`src/rtl/block_store_pkg.sv`:
```
// Shared constants and state encoding for the 8x8 block store sequencer.
package block_store_pkg;

    localparam int unsigned BLOCK_WORDS = 64;
    localparam int unsigned MEM_WORDS   = 2048;
    localparam int unsigned MAX_BLOCKS  = MEM_WORDS / BLOCK_WORDS;

    typedef logic [1:0] state_t;

    localparam state_t ST_IDLE = 2'd0;
    localparam state_t ST_FILL = 2'd1;
    localparam state_t ST_DONE = 2'd2;

endpackage

```
`src/rtl/block_store_sequencer_if.sv`:
```
// Handshake and status bundle between a block producer/consumer and the sequencer.
interface block_store_sequencer_if #(
    parameter int unsigned CNT_W = 32
);

    logic             start;
    logic [5:0]       cfg_blocks;
    logic             in_valid;
    logic             in_ready;
    logic             flush;
    logic             store_we;
    logic [CNT_W-1:0] counter;
    logic             slice_valid;
    logic [5:0]       slice_len;
    logic             slice_ack;
    logic             busy;

    modport master (
        output start, cfg_blocks, in_valid, flush, slice_ack,
        input  in_ready, store_we, counter, slice_valid, slice_len, busy
    );

    modport slave (
        input  start, cfg_blocks, in_valid, flush, slice_ack,
        output in_ready, store_we, counter, slice_valid, slice_len, busy
    );

endinterface

```
`src/rtl/block_store_sequencer.sv`:
```
// Sequences up to MAX_BLOCKS 8x8 blocks into a slice store and hands the slice
// to a consumer; the store addresses each block with the zero-latency counter.
module block_store_sequencer #(
    parameter int unsigned MAX_BLOCKS = block_store_pkg::MAX_BLOCKS,
    parameter int unsigned CNT_W      = 32
) (
    input logic                    clock,
    input logic                    reset,
    block_store_sequencer_if.slave bus
);

    import block_store_pkg::*;

    localparam logic [5:0] MaxLen = 6'(MAX_BLOCKS);

    state_t           state_q, state_d;
    logic [CNT_W-1:0] counter_q, counter_d;
    logic [5:0]       limit_q, limit_d;
    logic [5:0]       len_q, len_d;
    logic [5:0]       cfg_clamped;
    logic [5:0]       cnt_low;
    logic             in_ready;
    logic             accept;
    logic             last;

    assign cfg_clamped = ((bus.cfg_blocks == 6'd0) || (bus.cfg_blocks > MaxLen)) ?
                         MaxLen : bus.cfg_blocks;

    // Gating by reset keeps the store quiet during the reset cycle itself.
    assign in_ready = (state_q == ST_FILL) && !reset;
    assign accept   = bus.in_valid && in_ready;
    assign last     = (counter_q == CNT_W'(limit_q - 6'd1));
    assign cnt_low  = counter_q[5:0];

    assign bus.in_ready    = in_ready;
    assign bus.store_we    = accept;
    assign bus.counter     = counter_q;
    assign bus.slice_valid = (state_q == ST_DONE) && !reset;
    assign bus.slice_len   = len_q;
    assign bus.busy        = (state_q != ST_IDLE) && !reset;

    always_comb begin
        state_d   = state_q;
        counter_d = counter_q;
        limit_d   = limit_q;
        len_d     = len_q;
        case (state_q)
            ST_IDLE: begin
                if (bus.start) begin
                    state_d   = ST_FILL;
                    counter_d = '0;
                    limit_d   = cfg_clamped;
                end
            end
            ST_FILL: begin
                if (accept) begin
                    if (last) begin
                        state_d = ST_DONE;
                        len_d   = limit_q;
                    end else if (bus.flush) begin
                        state_d = ST_DONE;
                        len_d   = cnt_low + 6'd1;
                    end else begin
                        counter_d = counter_q + CNT_W'(1);
                    end
                end else if (bus.flush && (counter_q != '0)) begin
                    state_d = ST_DONE;
                    len_d   = cnt_low;
                end
            end
            ST_DONE: begin
                if (bus.slice_ack) begin
                    state_d   = ST_IDLE;
                    counter_d = '0;
                end
            end
            default: begin
                state_d   = ST_IDLE;
                counter_d = '0;
            end
        endcase
    end

    always_ff @(posedge clock) begin
        if (reset) begin
            state_q   <= ST_IDLE;
            counter_q <= '0;
            limit_q   <= MaxLen;
            len_q     <= '0;
        end else begin
            state_q   <= state_d;
            counter_q <= counter_d;
            limit_q   <= limit_d;
            len_q     <= len_d;
        end
    end

endmodule

```
`src/flat_wrapper.sv`:
```
// flat-port wrapper written by rule: the top's interface ports become plain ports
module block_store_sequencer_flat import block_store_pkg::*;
#(
    parameter int unsigned MAX_BLOCKS = block_store_pkg::MAX_BLOCKS,
    parameter int unsigned CNT_W      = 32
)
  (clock, reset, bus_start, bus_cfg_blocks, bus_in_valid, bus_flush, bus_slice_ack, bus_in_ready, bus_store_we, bus_counter, bus_slice_valid, bus_slice_len, bus_busy);
  block_store_sequencer_if #(.CNT_W(CNT_W)) bus_i ();
  input logic clock;
  input logic reset;
  input wire logic [$bits(bus_i.start)-1:0] bus_start;
  input wire logic [$bits(bus_i.cfg_blocks)-1:0] bus_cfg_blocks;
  input wire logic [$bits(bus_i.in_valid)-1:0] bus_in_valid;
  input wire logic [$bits(bus_i.flush)-1:0] bus_flush;
  input wire logic [$bits(bus_i.slice_ack)-1:0] bus_slice_ack;
  output wire logic [$bits(bus_i.in_ready)-1:0] bus_in_ready;
  output wire logic [$bits(bus_i.store_we)-1:0] bus_store_we;
  output wire logic [$bits(bus_i.counter)-1:0] bus_counter;
  output wire logic [$bits(bus_i.slice_valid)-1:0] bus_slice_valid;
  output wire logic [$bits(bus_i.slice_len)-1:0] bus_slice_len;
  output wire logic [$bits(bus_i.busy)-1:0] bus_busy;
  assign bus_i.start = bus_start;
  assign bus_i.cfg_blocks = bus_cfg_blocks;
  assign bus_i.in_valid = bus_in_valid;
  assign bus_i.flush = bus_flush;
  assign bus_i.slice_ack = bus_slice_ack;
  assign bus_in_ready = bus_i.in_ready;
  assign bus_store_we = bus_i.store_we;
  assign bus_counter = bus_i.counter;
  assign bus_slice_valid = bus_i.slice_valid;
  assign bus_slice_len = bus_i.slice_len;
  assign bus_busy = bus_i.busy;
  block_store_sequencer #(.MAX_BLOCKS(MAX_BLOCKS), .CNT_W(CNT_W)) u_core (.clock(clock), .reset(reset), .bus(bus_i));
endmodule
```
`config.mk`:
```
export PLATFORM = ihp-sg13g2
export DESIGN_NAME = block_store_sequencer_flat
export DESIGN_NICKNAME = d
export VERILOG_FILES = /design/src/rtl/block_store_pkg.sv /design/src/rtl/block_store_sequencer_if.sv /design/src/rtl/block_store_sequencer.sv /design/src/flat_wrapper.sv
export SDC_FILE = /design/constraint.sdc
export NUM_CORES = 1
export LEC_CHECK = 0
export BUFFER_PORTS_ARGS = -buffer_cell sg13g2_buf_4
export CAP_MARGIN = 20
export CORE_UTILIZATION = 55
export DETAILED_ROUTE_END_ITERATION = 7
export GPL_ROUTABILITY_DRIVEN = 0
export HOLD_SLACK_MARGIN = 0.15
export PLACE_DENSITY = 0.86
export SYNTH_ARGS = -nofsm -noshare
export SYNTH_HDL_FRONTEND = slang
export SYNTH_SLANG_ARGS = --single-unit
export TNS_END_PERCENT = 30
```
`constraint.sdc`:
```
create_clock -name clock -period 2.4 [get_ports clock]
set_clock_uncertainty 0.1 [all_clocks]
set_input_delay 0.72 -clock clock [delete_from_list [all_inputs] [get_ports clock]]
set_output_delay 0.72 -clock clock [all_outputs]
set_load 0.02 [all_outputs]
```
==> implementation parameters, run 1 <==
Parameter                              Value

Power
  Cell area power density ... between 200 and 300 nW/um^2
  Leakage component of the power ... ~240 nW
  Worst vdd rail ir drop ... slightly above 0.002 V
  Total power draw ... 1.80 mW

Synth
  Gate count of the mapped netlist ... roughly 380
  Avg Synthesized Cell Area ... around 16 sq um
  Top FF cell, synth ... dfrbpq_1
  Synth Register Bits ... between 40 and 50
  Synth Cell Area ... slightly below 6000 sq um
  Synth cell types ... 36
  Register area share after synthesis ... 0.384
  Yosys warns ... 1

Drt
  DR top layer ... Metal5
  Detailed-route via count ... slightly below 3000
  Metal4 wire len ... ~610 um
  Router iterations before antenna repair ... 4
  Iter 0 DRT Violations ... 245
  WL/cell ... ~23 um
  Number of vias per cell ... 5.91
  DRC ... 0
  Remaining antenna violation count ... 0
  Metal3 WL ... ~4.4 mm
  Final routed wirelength across all metal layers ... ~11 mm
  Metal2 Wirelength ... 6.06 mm

GRT
  Aggregate global-route resource usage ... 0.0815
  Wire length of the first global-routing pass ... between 15 and 20 mm
  Antenna violations before repair ... 0
  Via count of the first global-routing pass ... 2875
  Maximum number of pins on one net before global-route repair ... 9
  Overflow left after global routing ... 0

Worst setup path
  Worst endpoint data arrival time ... ~1300 ps
  Startpoint types ... flop
  Largest fanout on the critical path ... 7
  Number of cells traversed by the worst register-to-register path ... 9
  Setup crit end kind ... primary output
  Path type of the worst setup path ... reg -> out
  Worst endpoint required time ... 1580 ps

STA
  Hold WS ... approximately 200 ps
  Setup repair after global routing missed its margin ... no
  Final Max Slew Viols ... 0
  Relative slew slack ... 0.835
  Transition at the pin with the smallest max-transition slack ... about 410 ps
  Final-report hold violation count ... 0
  Final setup violation count ... 0
  Max-fanout violation count ... 0
  Final worst slack ... 264 ps
  Clock period minus worst slack ... 2140 ps
  Final period utilization ... 0.890
  Final sum of negative setup slack ... 0 ps
  Highest Clock Rate ... about 470 MHz

Finish
  Post-route design area ... roughly 6900 sq um
  Synth-to-layout area growth ... 18.2%
  Post-layout nets ... between 500 and 600
  Multi-input combinational cell area ... between 3000 and 4000 sq um
  Antenna cell count ... 0
  Cell Count, Final, Fillers Out ... around 500
  FF+latch area ... between 2000 and 2500 sq um
  FILL cells ... a little under 500
  Highest-count cells in the layout ignoring fill and taps ... buf_4 (63), nor2_1 (50), dfrbpq_1 (46), tiehi (46), nor2b_1 (30)
  Ratio of cells with drive above 1 in the final layout ... 0.193
  Commonest non-fill, non-tap cell in the layout ... buf_4
  Post-layout utilization of the core ... 0.688

Clocking
  Post-CTS setup-driven buffer insertion count ... 0
  CTS H-tree lvls ... 3
  Worst-Skew Late Latency ... ~230 ps
  Worst-path clk slew ... 50 ps
  Root Buffer ... buf_4
  Post-cts gate resize count ... 0
  TritonCTS clock tree ... done
  Number of clock sinks ... 46
  Max Buffers Root-to-Sink ... 2
  Number of CTS-inserted buffers ... 9
  Number of buffers inserted for hold repair after clock tree synthesis ... 0

Run status
  Status ... complete, no violations

Run
  Max-capacitance violation count ... 0

Die
  Horiz. Die Dim ... between 100 and 150 um
  Area enclosed by the die boundary ... between 15000 and 20000 sq um
  Placeable core area ... between 10000 and 15000 sq um
  Tap cells ... 0
  Number of top-level design ports ... 54
  Die span in y ... 138 um
  Starting density of the core ... 0.582
  Number of core rows ... 26

Placement
  Count of input and output buffers ... 53
  Setup slack at placement ... approximately 210 ps
  Number of cells after detailed placement ... between 400 and 500
  Detailed Place HPWL ... ~8.9 mm
  Post-DP Area ... 6800 sq um

Hold path
  Type of the tightest min-delay check ... reg -> reg
  Number of cells on the worst hold path ... 2
cell families after synthesis:
group	share of synthesized area
compound gates	0.127
xor+xnor	0.0198
buf+inv	0.0831
flops	0.384
mux	0.0865
other cells	0.00124
simple gates	0.299
Yosys cell counts, types with 2 or more instances:
master,count,area share
a21o_1,3,0.0065
a21oi_1,25,0.039
a21oi_2,20,0.049
a22oi_1,4,0.0074
and2_1,12,0.019
and3_1,8,0.017
and4_1,3,0.0074
and4_2,2,0.0056
buf_1,10,0.012
buf_16,2,0.015
buf_2,2,0.0031
buf_8,9,0.036
dfrbpq_1,46,0.38
inv_1,12,0.011
mux2_1,28,0.086
nand2_1,18,0.022
nand2b_1,2,0.0031
nand3_1,18,0.028
nand3b_1,6,0.013
nand4_1,8,0.015
nor2_1,50,0.062
nor2b_1,30,0.046
nor3_1,15,0.023
nor4_1,10,0.019
nor4_2,2,0.0074
o21ai_1,13,0.020
or2_1,5,0.0077
xnor2_1,6,0.015
xor2_1,2,0.0049
power breakdown:
| part | switching (mW) | total, mW | internal [mW] |
|---|---|---|---|
| Clock | 0.168 | 0.309 | 0.140 |
| Sequential | 0.0391 | 1.13 | 1.09 |
| Combinational | 0.207 | 0.363 | 0.156 |
| Total | 0.415 | 1.80 | 1.39 |
path summary, 6_finish.rpt:
kind,start,end,slack (ps)
max,u_core.state_q[0]$_SDFFE_PP0P_,bus_in_ready,260
max reg2reg,u_core.bus.counter[15]$_SDFFE_PP0P_,u_core.bus.slice_len[2]$_SDFFE_PP0P_,350
min,u_core.bus.slice_len[3]$_SDFFE_PP0P_,u_core.bus.slice_len[3]$_SDFFE_PP0P_,200
min reg2reg,u_core.bus.slice_len[3]$_SDFFE_PP0P_,u_core.bus.slice_len[3]$_SDFFE_PP0P_,200
critical path, cell delays in order (launching register included):
cell      delay [ps]
dfrbpq_1         210
buf_1            150
nand2b_1         200
nor2_1           320
buf_4            210
state kept, by name, indices dropped and copies added (netlist names):
register              flops
u_core.bus.counter       32
u_core.bus.slice_len      6
u_core.limit_q            6
u_core.state_q            2
routing by layer:
metal / up-vias / track usage
Metal5: - / 0
Metal3: 93 / 0.114
Metal1: 1535 / -
Metal2: 1272 / 0.224
Metal4: 2 / 0.00315
final cells by class:
type | instances | share of cell area
Sequential cell | 46 | 0.324
Clock inverter | 2 | 0.00157
Tie cell | 46 | 0.0481
Timing Repair Buffer | 82 | 0.148
Multi-Input combinational cell | 294 | 0.450
Inverter | 12 | 0.00940
Clock buffer | 9 | 0.0188
Power figures use the tool's default switching activity.
==> run 2, diff against run 1 <==
--- a/config.mk
+++ b/config.mk
@@ -11,7 +11,7 @@
 export DETAILED_ROUTE_END_ITERATION = 7
 export GPL_ROUTABILITY_DRIVEN = 0
 export HOLD_SLACK_MARGIN = 0.15
-export PLACE_DENSITY = 0.86
+export PLACE_DENSITY = 0.78
 export SYNTH_ARGS = -nofsm -noshare
 export SYNTH_HDL_FRONTEND = slang
 export SYNTH_SLANG_ARGS = --single-unit
==> run 2 against run 1 <==
Sequential power about the same. Clock power hardly changed. Design area fell by 0.52%. Power down 0.42%. First-iteration DRC count down 0.41%. Global-route usage is 0.068 points lower. Count of clock-buffer cells in the layout is the same. Hold slack better by 4.4 ps. Flip-flop and latch count unchanged. Via count down 3.2%. Critical path depth rose by 1. Die area is the same. Largest cell class unchanged.
==> implementation parameters, run 2 (synthesis results as in run 1) <==
Parameter                              Value

Finish
  Highest-count cells in the layout ignoring fill and taps ... buf_4 (62), nor2_1 (50), dfrbpq_1 (46), tiehi (46), nor2b_1 (30)
  Cell Count, Final, Fillers Out ... 492 (+0.20%)
  Commonest non-fill, non-tap cell in the layout ... buf_4
  Ratio of cells with drive above 1 in the final layout ... 0.183 (-0.0106)
  Synth-to-layout area growth ... 17.6%
  FILL cells ... 505 (+2.9%)
  Multi-input combinational cell area ... 3130 sq um (unchanged)
  Post-layout nets ... 504 (+0.20%)
  Max reg flops ... 32 (unchanged)
  FF+latch area ... 2250 sq um (unchanged)
  Antenna cell count ... 0 (unchanged)

Die
  Horiz. Die Dim ... 138 um (unchanged)
  Placeable core area ... 10100 sq um (unchanged)
  Die span in y ... 138 um (unchanged)
  Starting density of the core ... 0.582 (unchanged)
  Area enclosed by the die boundary ... 19100 sq um (unchanged)
  Number of top-level design ports ... 54 (unchanged)
  Number of core rows ... 26 (unchanged)
  Tap cells ... 0 (unchanged)

Worst setup path
  Ordered cell list for the critical path ... buf_4 > inv_1 > nand3_1 > inv_1 > buf_4
  Gate family responsible for the most delay along the worst path ... buffers and inverters
  Critical-path cell with the highest stage delay ... nand3_1
  Largest fanout on the critical path ... 7 (unchanged)
  Startpoint types ... primary input
  Path type of the worst setup path ... in -> out
  Largest stage delay on the critical path ... 200 ps (-120 ps)
  Worst endpoint required time ... 1580 ps (about the same)
  Crit path buffers/inverters ... 4 (+2)
  Worst endpoint data arrival time ... 1290 ps (-30 ps)
  Setup crit end kind ... primary output

Drt
  DRC ... 0 (unchanged)
  WL/cell ... 21.9 um (-3.3%)
  Detailed-route via count ... 2809 (-3.2%)
  Router iterations before antenna repair ... 4 (unchanged)
  Remaining antenna violation count ... 0 (unchanged)
  Final routed wirelength across all metal layers ... 10.8 mm (-3.1%)
  Number of vias per cell ... 5.71 (-3.4%)
  Iter 0 DRT Violations ... 244 (-0.41%)

Clocking
  Number of CTS-inserted buffers ... 9 (unchanged)
  Max Buffers Root-to-Sink ... 2 (unchanged)
  CTS H-tree lvls ... 3 (unchanged)
  Worst-Skew Late Latency ... 230 ps (about the same)
  Post-CTS setup-driven buffer insertion count ... 0 (unchanged)
  Post-cts gate resize count ... 0 (unchanged)
  Number of buffers inserted for hold repair after clock tree synthesis ... 0 (unchanged)
  Number of clock sinks ... 46 (unchanged)
  Worst-path clk slew ... 50 ps (about the same)
  Root Buffer ... buf_4
  TritonCTS clock tree ... done

Hold path
  Type of the tightest min-delay check ... reg -> reg

STA
  Relative slew slack ... 0.875 (+0.0401)
  Setup repair after global routing missed its margin ... no
  Final worst slack ... 286 ps (+21.9 ps)
  Final period utilization ... 0.881 (-0.00914)
  Clock period minus worst slack ... 2110 ps (-21.9 ps)
  Final-report hold violation count ... 0 (unchanged)
  Transition at the pin with the smallest max-transition slack ... 313 ps (-101 ps)
  Final setup violation count ... 0 (unchanged)
  Max-fanout violation count ... 0 (unchanged)
  Final sum of negative setup slack ... 0 ps (unchanged)
  Final Max Slew Viols ... 0 (unchanged)
  Highest Clock Rate ... 473 MHz (+1.0%)

Placement
  Detailed Place HPWL ... 8.65 mm (-2.7%)
  Number of cells after detailed placement ... 481 (+0.21%)
  Setup slack at placement ... 222 ps (+10.8 ps)
  Count of input and output buffers ... 53 (unchanged)

Power
  Switching power total ... 0.419 mW (+1.0%)
  Combinational power share ... 0.195 (-0.006)
  Seq pwr share ... 0.631 (+0.003)
  Cell area power density ... 260 nW/um^2 (+0.11%)
  Fraction of power consumed by the clock network ... 0.174 (+0.003)
  Internal Pwr Total ... 1.38 mW (-0.85%)
  Leakage component of the power ... 237 nW (-0.71%)
  Net switching fraction of the power ... 0.233 (+0.00332)
  Worst vdd rail ir drop ... 0.00339 V (+64%)
  Total power draw ... 1.80 mW (-0.42%)

GRT
  Aggregate global-route resource usage ... 0.0808 (-0.000680)
  Maximum number of pins on one net before global-route repair ... 9 (unchanged)
  Via count of the first global-routing pass ... 2961 (+3.0%)
  Wire length of the first global-routing pass ... 17.8 mm (-0.85%)
  Overflow left after global routing ... 0 (unchanged)
  Antenna violations before repair ... 0 (unchanged)

Run status
  Status ... complete, no violations

Run
  Max-capacitance violation count ... 0 (unchanged)
## run 2: tightest hold or removal path: stages, from the launching register on
cell and delay (ps):
dfrbpq_1 190, a21oi_1 50, nor3_1 40
## run 2: final cells by class
| cell class | count | area share |
|---|---|---|
| Clock inverter | 2 | 0.00158 |
| Multi-Input combinational cell | 294 | 0.452 |
| Inverter | 12 | 0.00945 |
| Sequential cell | 46 | 0.326 |
| Clock buffer | 9 | 0.0189 |
| Tie cell | 46 | 0.0483 |
| Timing Repair Buffer | 83 | 0.143 |
## run 2: per-stage QoR
stage,hold WS (ps),utilization,instance area [sq um]
2_1_floorplan,202,-,6200
3_3_place_gp,185,0.670,6770
3_5_place_dp,189,0.670,6770
4_1_cts,201,0.684,6910
5_1_grt,212,0.684,6910
6_report,202,0.684,6910
## run 2: routing by layer
metal | global-route usage | wire length, um | vias up
Metal5 | 0 | 0 | -
Metal4 | 0.000485 | 269 | 0
Metal3 | 0.126 | 4780 | 48
Metal2 | 0.207 | 5740 | 1231
Metal1 | - | - | 1530
## run 2: power by group through the flow
| stage | Combinational, mW | Clock, mW | Sequential (mW) |
|---|---|---|---|
| floorplan | 0.263 | 0 | 1.15 |
| CTS | 0.349 | 0.322 | 1.13 |
| detailed placement | 0.348 | 0 | 1.15 |
| finish | 0.351 | 0.312 | 1.13 |
| global route | 0.388 | 0.350 | 1.14 |
| global placement | 0.340 | 0 | 1.15 |
## run 2: path summary, 6_finish.rpt
kind                                             start                              endpoint  slack (ps)  cells after the start
hold / removal    u_core.bus.slice_len[5]$_SDFFE_PP0P_  u_core.bus.slice_len[5]$_SDFFE_PP0P_         200                      2
hold reg to reg   u_core.bus.slice_len[5]$_SDFFE_PP0P_  u_core.bus.slice_len[5]$_SDFFE_PP0P_         200                      2
setup / recovery                                 reset                          bus_store_we         290                      5
setup reg to reg        u_core.limit_q[0]$_SDFFE_PP0P_    u_core.bus.counter[3]$_SDFFE_PP0P_         330                      9
==> run 3, diff against run 2 <==
==> constraint.sdc (replaced) <==
create_clock -name clock -period 2.4 [get_ports clock]
set_clock_uncertainty 0.1 [all_clocks]
set_input_delay 0.24 -clock clock [delete_from_list [all_inputs] [get_ports clock]]
set_output_delay 0.24 -clock clock [all_outputs]
set_load 0.02 [all_outputs]
==> run 3 against run 2 <==
Utilization rose by 1.9 points. Power rose by 0.31%. Worst setup slack improved by 69 ps. Flip-flop and latch count did not move. Sequential share of layout area fell by 0.88 points. Routed wire length rose by 1.2%. Non-clock buffer count rose by 10. Largest cell class unchanged.
==> implementation parameters, run 3 (synthesis results as in run 1) <==
Parameter                              Value

Run status
  Status ... complete, no violations

Worst setup path
  Path type of the worst setup path ... reg -> reg
  Number of cells traversed by the worst register-to-register path ... 9 (unchanged)
  Startpoint types ... flop
  Register-to-register setup slack ... 360 ps (+30 ps)
  Crit Reg-Reg Startpoint ... u_core.bus.counter[6]$_SDFFE_PP0P_
  Setup crit end kind ... flop
  Worst endpoint required time ... 2400 ps (+820 ps)
  Worst endpoint data arrival time ... 2050 ps (+760 ps)
  Terminus of the critical flop-to-flop path ... u_core.bus.slice_len[2]$_SDFFE_PP0P_
  Largest fanout on the critical path ... 8 (+1)

Finish
  Multi-input combinational cell area ... 3130 sq um (unchanged)
  Max reg flops ... 32 (unchanged)
  Ratio of cells with drive above 1 in the final layout ... 0.179 (-0.00364)
  FF+latch area ... 2250 sq um (unchanged)
  Synth-to-layout area growth ... 20.8%
  FILL cells ... 484 (-4.2%)
  Antenna cell count ... 0 (unchanged)
  Cell Count, Final, Fillers Out ... 502 (+2.0%)
  Post-layout utilization of the core ... 0.703 (+0.0189)
  Commonest non-fill, non-tap cell in the layout ... buf_4
  Highest-count cells in the layout ignoring fill and taps ... buf_4 (62), nor2_1 (50), dfrbpq_1 (46), tiehi (46), nor2b_1 (30)
  Post-layout nets ... 514 (+2.0%)

STA
  Max-fanout violation count ... 0 (unchanged)
  Final Max Slew Viols ... 0 (unchanged)
  Final-report hold violation count ... 0 (unchanged)
  Final setup violation count ... 0 (unchanged)
  Highest Clock Rate ... 489 MHz (+3.4%)
  Relative slew slack ... 0.833 (-0.0419)
  Final sum of negative setup slack ... 0 ps (unchanged)
  Clock period minus worst slack ... 2040 ps (-69.2 ps)
  Transition at the pin with the smallest max-transition slack ... 418 ps (+105 ps)
  Setup repair after global routing missed its margin ... no
  Final period utilization ... 0.852 (-0.0288)

Power
  Worst vdd rail ir drop ... 0.00279 V (-18%)
  Leakage component of the power ... 231 nW (-2.8%)
  Cell area power density ... 254 nW/um^2 (-2.4%)
  Total power draw ... 1.80 mW (+0.31%)

Hold path
  Origin of the worst min-delay path ... u_core.bus.slice_len[3]$_SDFFE_PP0P_
  Type of the tightest min-delay check ... reg -> reg
  Endpoint, Worst Hold ... u_core.bus.slice_len[3]$_SDFFE_PP0P_
  Number of cells on the worst hold path ... 2 (unchanged)

Clocking
  TritonCTS clock tree ... done
  Number of CTS-inserted buffers ... 9 (unchanged)
  Number of clock sinks ... 46 (unchanged)
  Post-CTS setup-driven buffer insertion count ... 0 (unchanged)
  Post-cts gate resize count ... 0 (unchanged)
  Max Buffers Root-to-Sink ... 2 (unchanged)
  Root Buffer ... buf_4
  Worst-path clk slew ... 50 ps (about the same)
  Worst-Skew Late Latency ... 230 ps (about the same)
  CTS H-tree lvls ... 3 (unchanged)

Drt
  Router iterations before antenna repair ... 4 (unchanged)
  DRC ... 0 (unchanged)
  Remaining antenna violation count ... 0 (unchanged)
  Number of vias per cell ... 5.63 (-1.4%)
  WL/cell ... 21.7 um (-0.81%)
  Iter 0 DRT Violations ... 201 (-18%)
  Final routed wirelength across all metal layers ... 10.9 mm (+1.2%)
  Detailed-route via count ... 2826 (+0.61%)

Die
  Horiz. Die Dim ... 138 um (unchanged)
  Starting density of the core ... 0.582 (unchanged)
  Placeable core area ... 10100 sq um (unchanged)
  Number of core rows ... 26 (unchanged)
  Area enclosed by the die boundary ... 19100 sq um (unchanged)
  Die span in y ... 138 um (unchanged)
  Tap cells ... 0 (unchanged)
  Number of top-level design ports ... 54 (unchanged)

GRT
  Aggregate global-route resource usage ... 0.0810 (+0.000209)
  Antenna violations before repair ... 0 (unchanged)
  Overflow left after global routing ... 0 (unchanged)
  Wire length of the first global-routing pass ... 18.0 mm (+1.1%)
  Via count of the first global-routing pass ... 2894 (-2.3%)
  Maximum number of pins on one net before global-route repair ... 9 (unchanged)

Placement
  Number of cells after detailed placement ... 478 (-0.62%)
  Detailed Place HPWL ... 8.44 mm (-2.4%)
  Count of input and output buffers ... 53 (unchanged)

Run
  Max-capacitance violation count ... 0 (unchanged)
run 3: changes by cell type in the layout (fill, tap and decap cells not counted):
cell	previous run	this run
buf_1	29	26
dlygate4sd3_1	0	13
run 3: routing by layer:
metal | track usage | routed length [um]
Metal4 | 0.000727 | 386
Metal3 | 0.125 | 4740
Metal2 | 0.208 | 5760
Metal5 | 0 | 26
run 3: stage by stage:
step / hold WS, ps / cell area, sq um / setup WS (ps)
after floorplan: 202 / 6200 / 725
after global placement: 183 / 6750 / 427
after detailed placement: 187 / 6750 / 370
after CTS: 155 / 7080 / 356
after global routing: 210 / 7100 / 190
final: 195 / 7100 / 356
run 3: how the worst max path moves through the flow:
| stage | startpoint | end | slack (ps) | cells after the start |
|---|---|---|---|---|
| final | u_core.bus.counter[6]$_SDFFE_PP0P_ | u_core.bus.slice_len[2]$_SDFFE_PP0P_ | 360 | 9 |
| after global placement | u_core.bus.counter[6]$_SDFFE_PP0P_ | u_core.bus.counter[9]$_SDFFE_PP0P_ | 430 | 8 |
| after global routing | u_core.bus.counter[6]$_SDFFE_PP0P_ | u_core.bus.slice_len[0]$_SDFFE_PP0P_ | 190 | 9 |
| after floorplan | u_core.bus.counter[15]$_SDFFE_PP0P_ | u_core.bus.counter[10]$_SDFFE_PP0P_ | 720 | 10 |
| after detailed placement | u_core.bus.counter[6]$_SDFFE_PP0P_ | u_core.bus.counter[13]$_SDFFE_PP0P_ | 370 | 8 |
| after CTS | u_core.bus.counter[6]$_SDFFE_PP0P_ | u_core.bus.counter[13]$_SDFFE_PP0P_ | 360 | 8 |
run 3: cell type report:
type	count	area share
tie	46	0.0470
timing repair buffer	93	0.166
clock buffer	9	0.0184
clock inverter	2	0.00153
sequential	46	0.317
inverter	12	0.00920
multi-input combinational	294	0.440
run 3: worst max-delay path, cell delays in order (launching register included):
cell and delay, ps:
dfrbpq_1 270, and4_2 240, and4_1 230, and3_2 190, a21o_2 120, a21o_1 220
buf_2 170, buf_1 160, a21oi_1 100, nor3_1 110
run 3: what timing repair did:
| action | CTS | global route |
|---|---|---|
| setup endpoints to repair | 0 | 0 |
| endpoints found under the hold margin | 7 | 1 |
| hold buffers | 12 | 1 |
run 3: where the power goes:
part	switching, mW	internal [mW]	total, mW
sequential	0.0407	1.09	1.13
combinational	0.201	0.155	0.356
clock	0.172	0.140	0.313
total	0.414	1.39	1.80
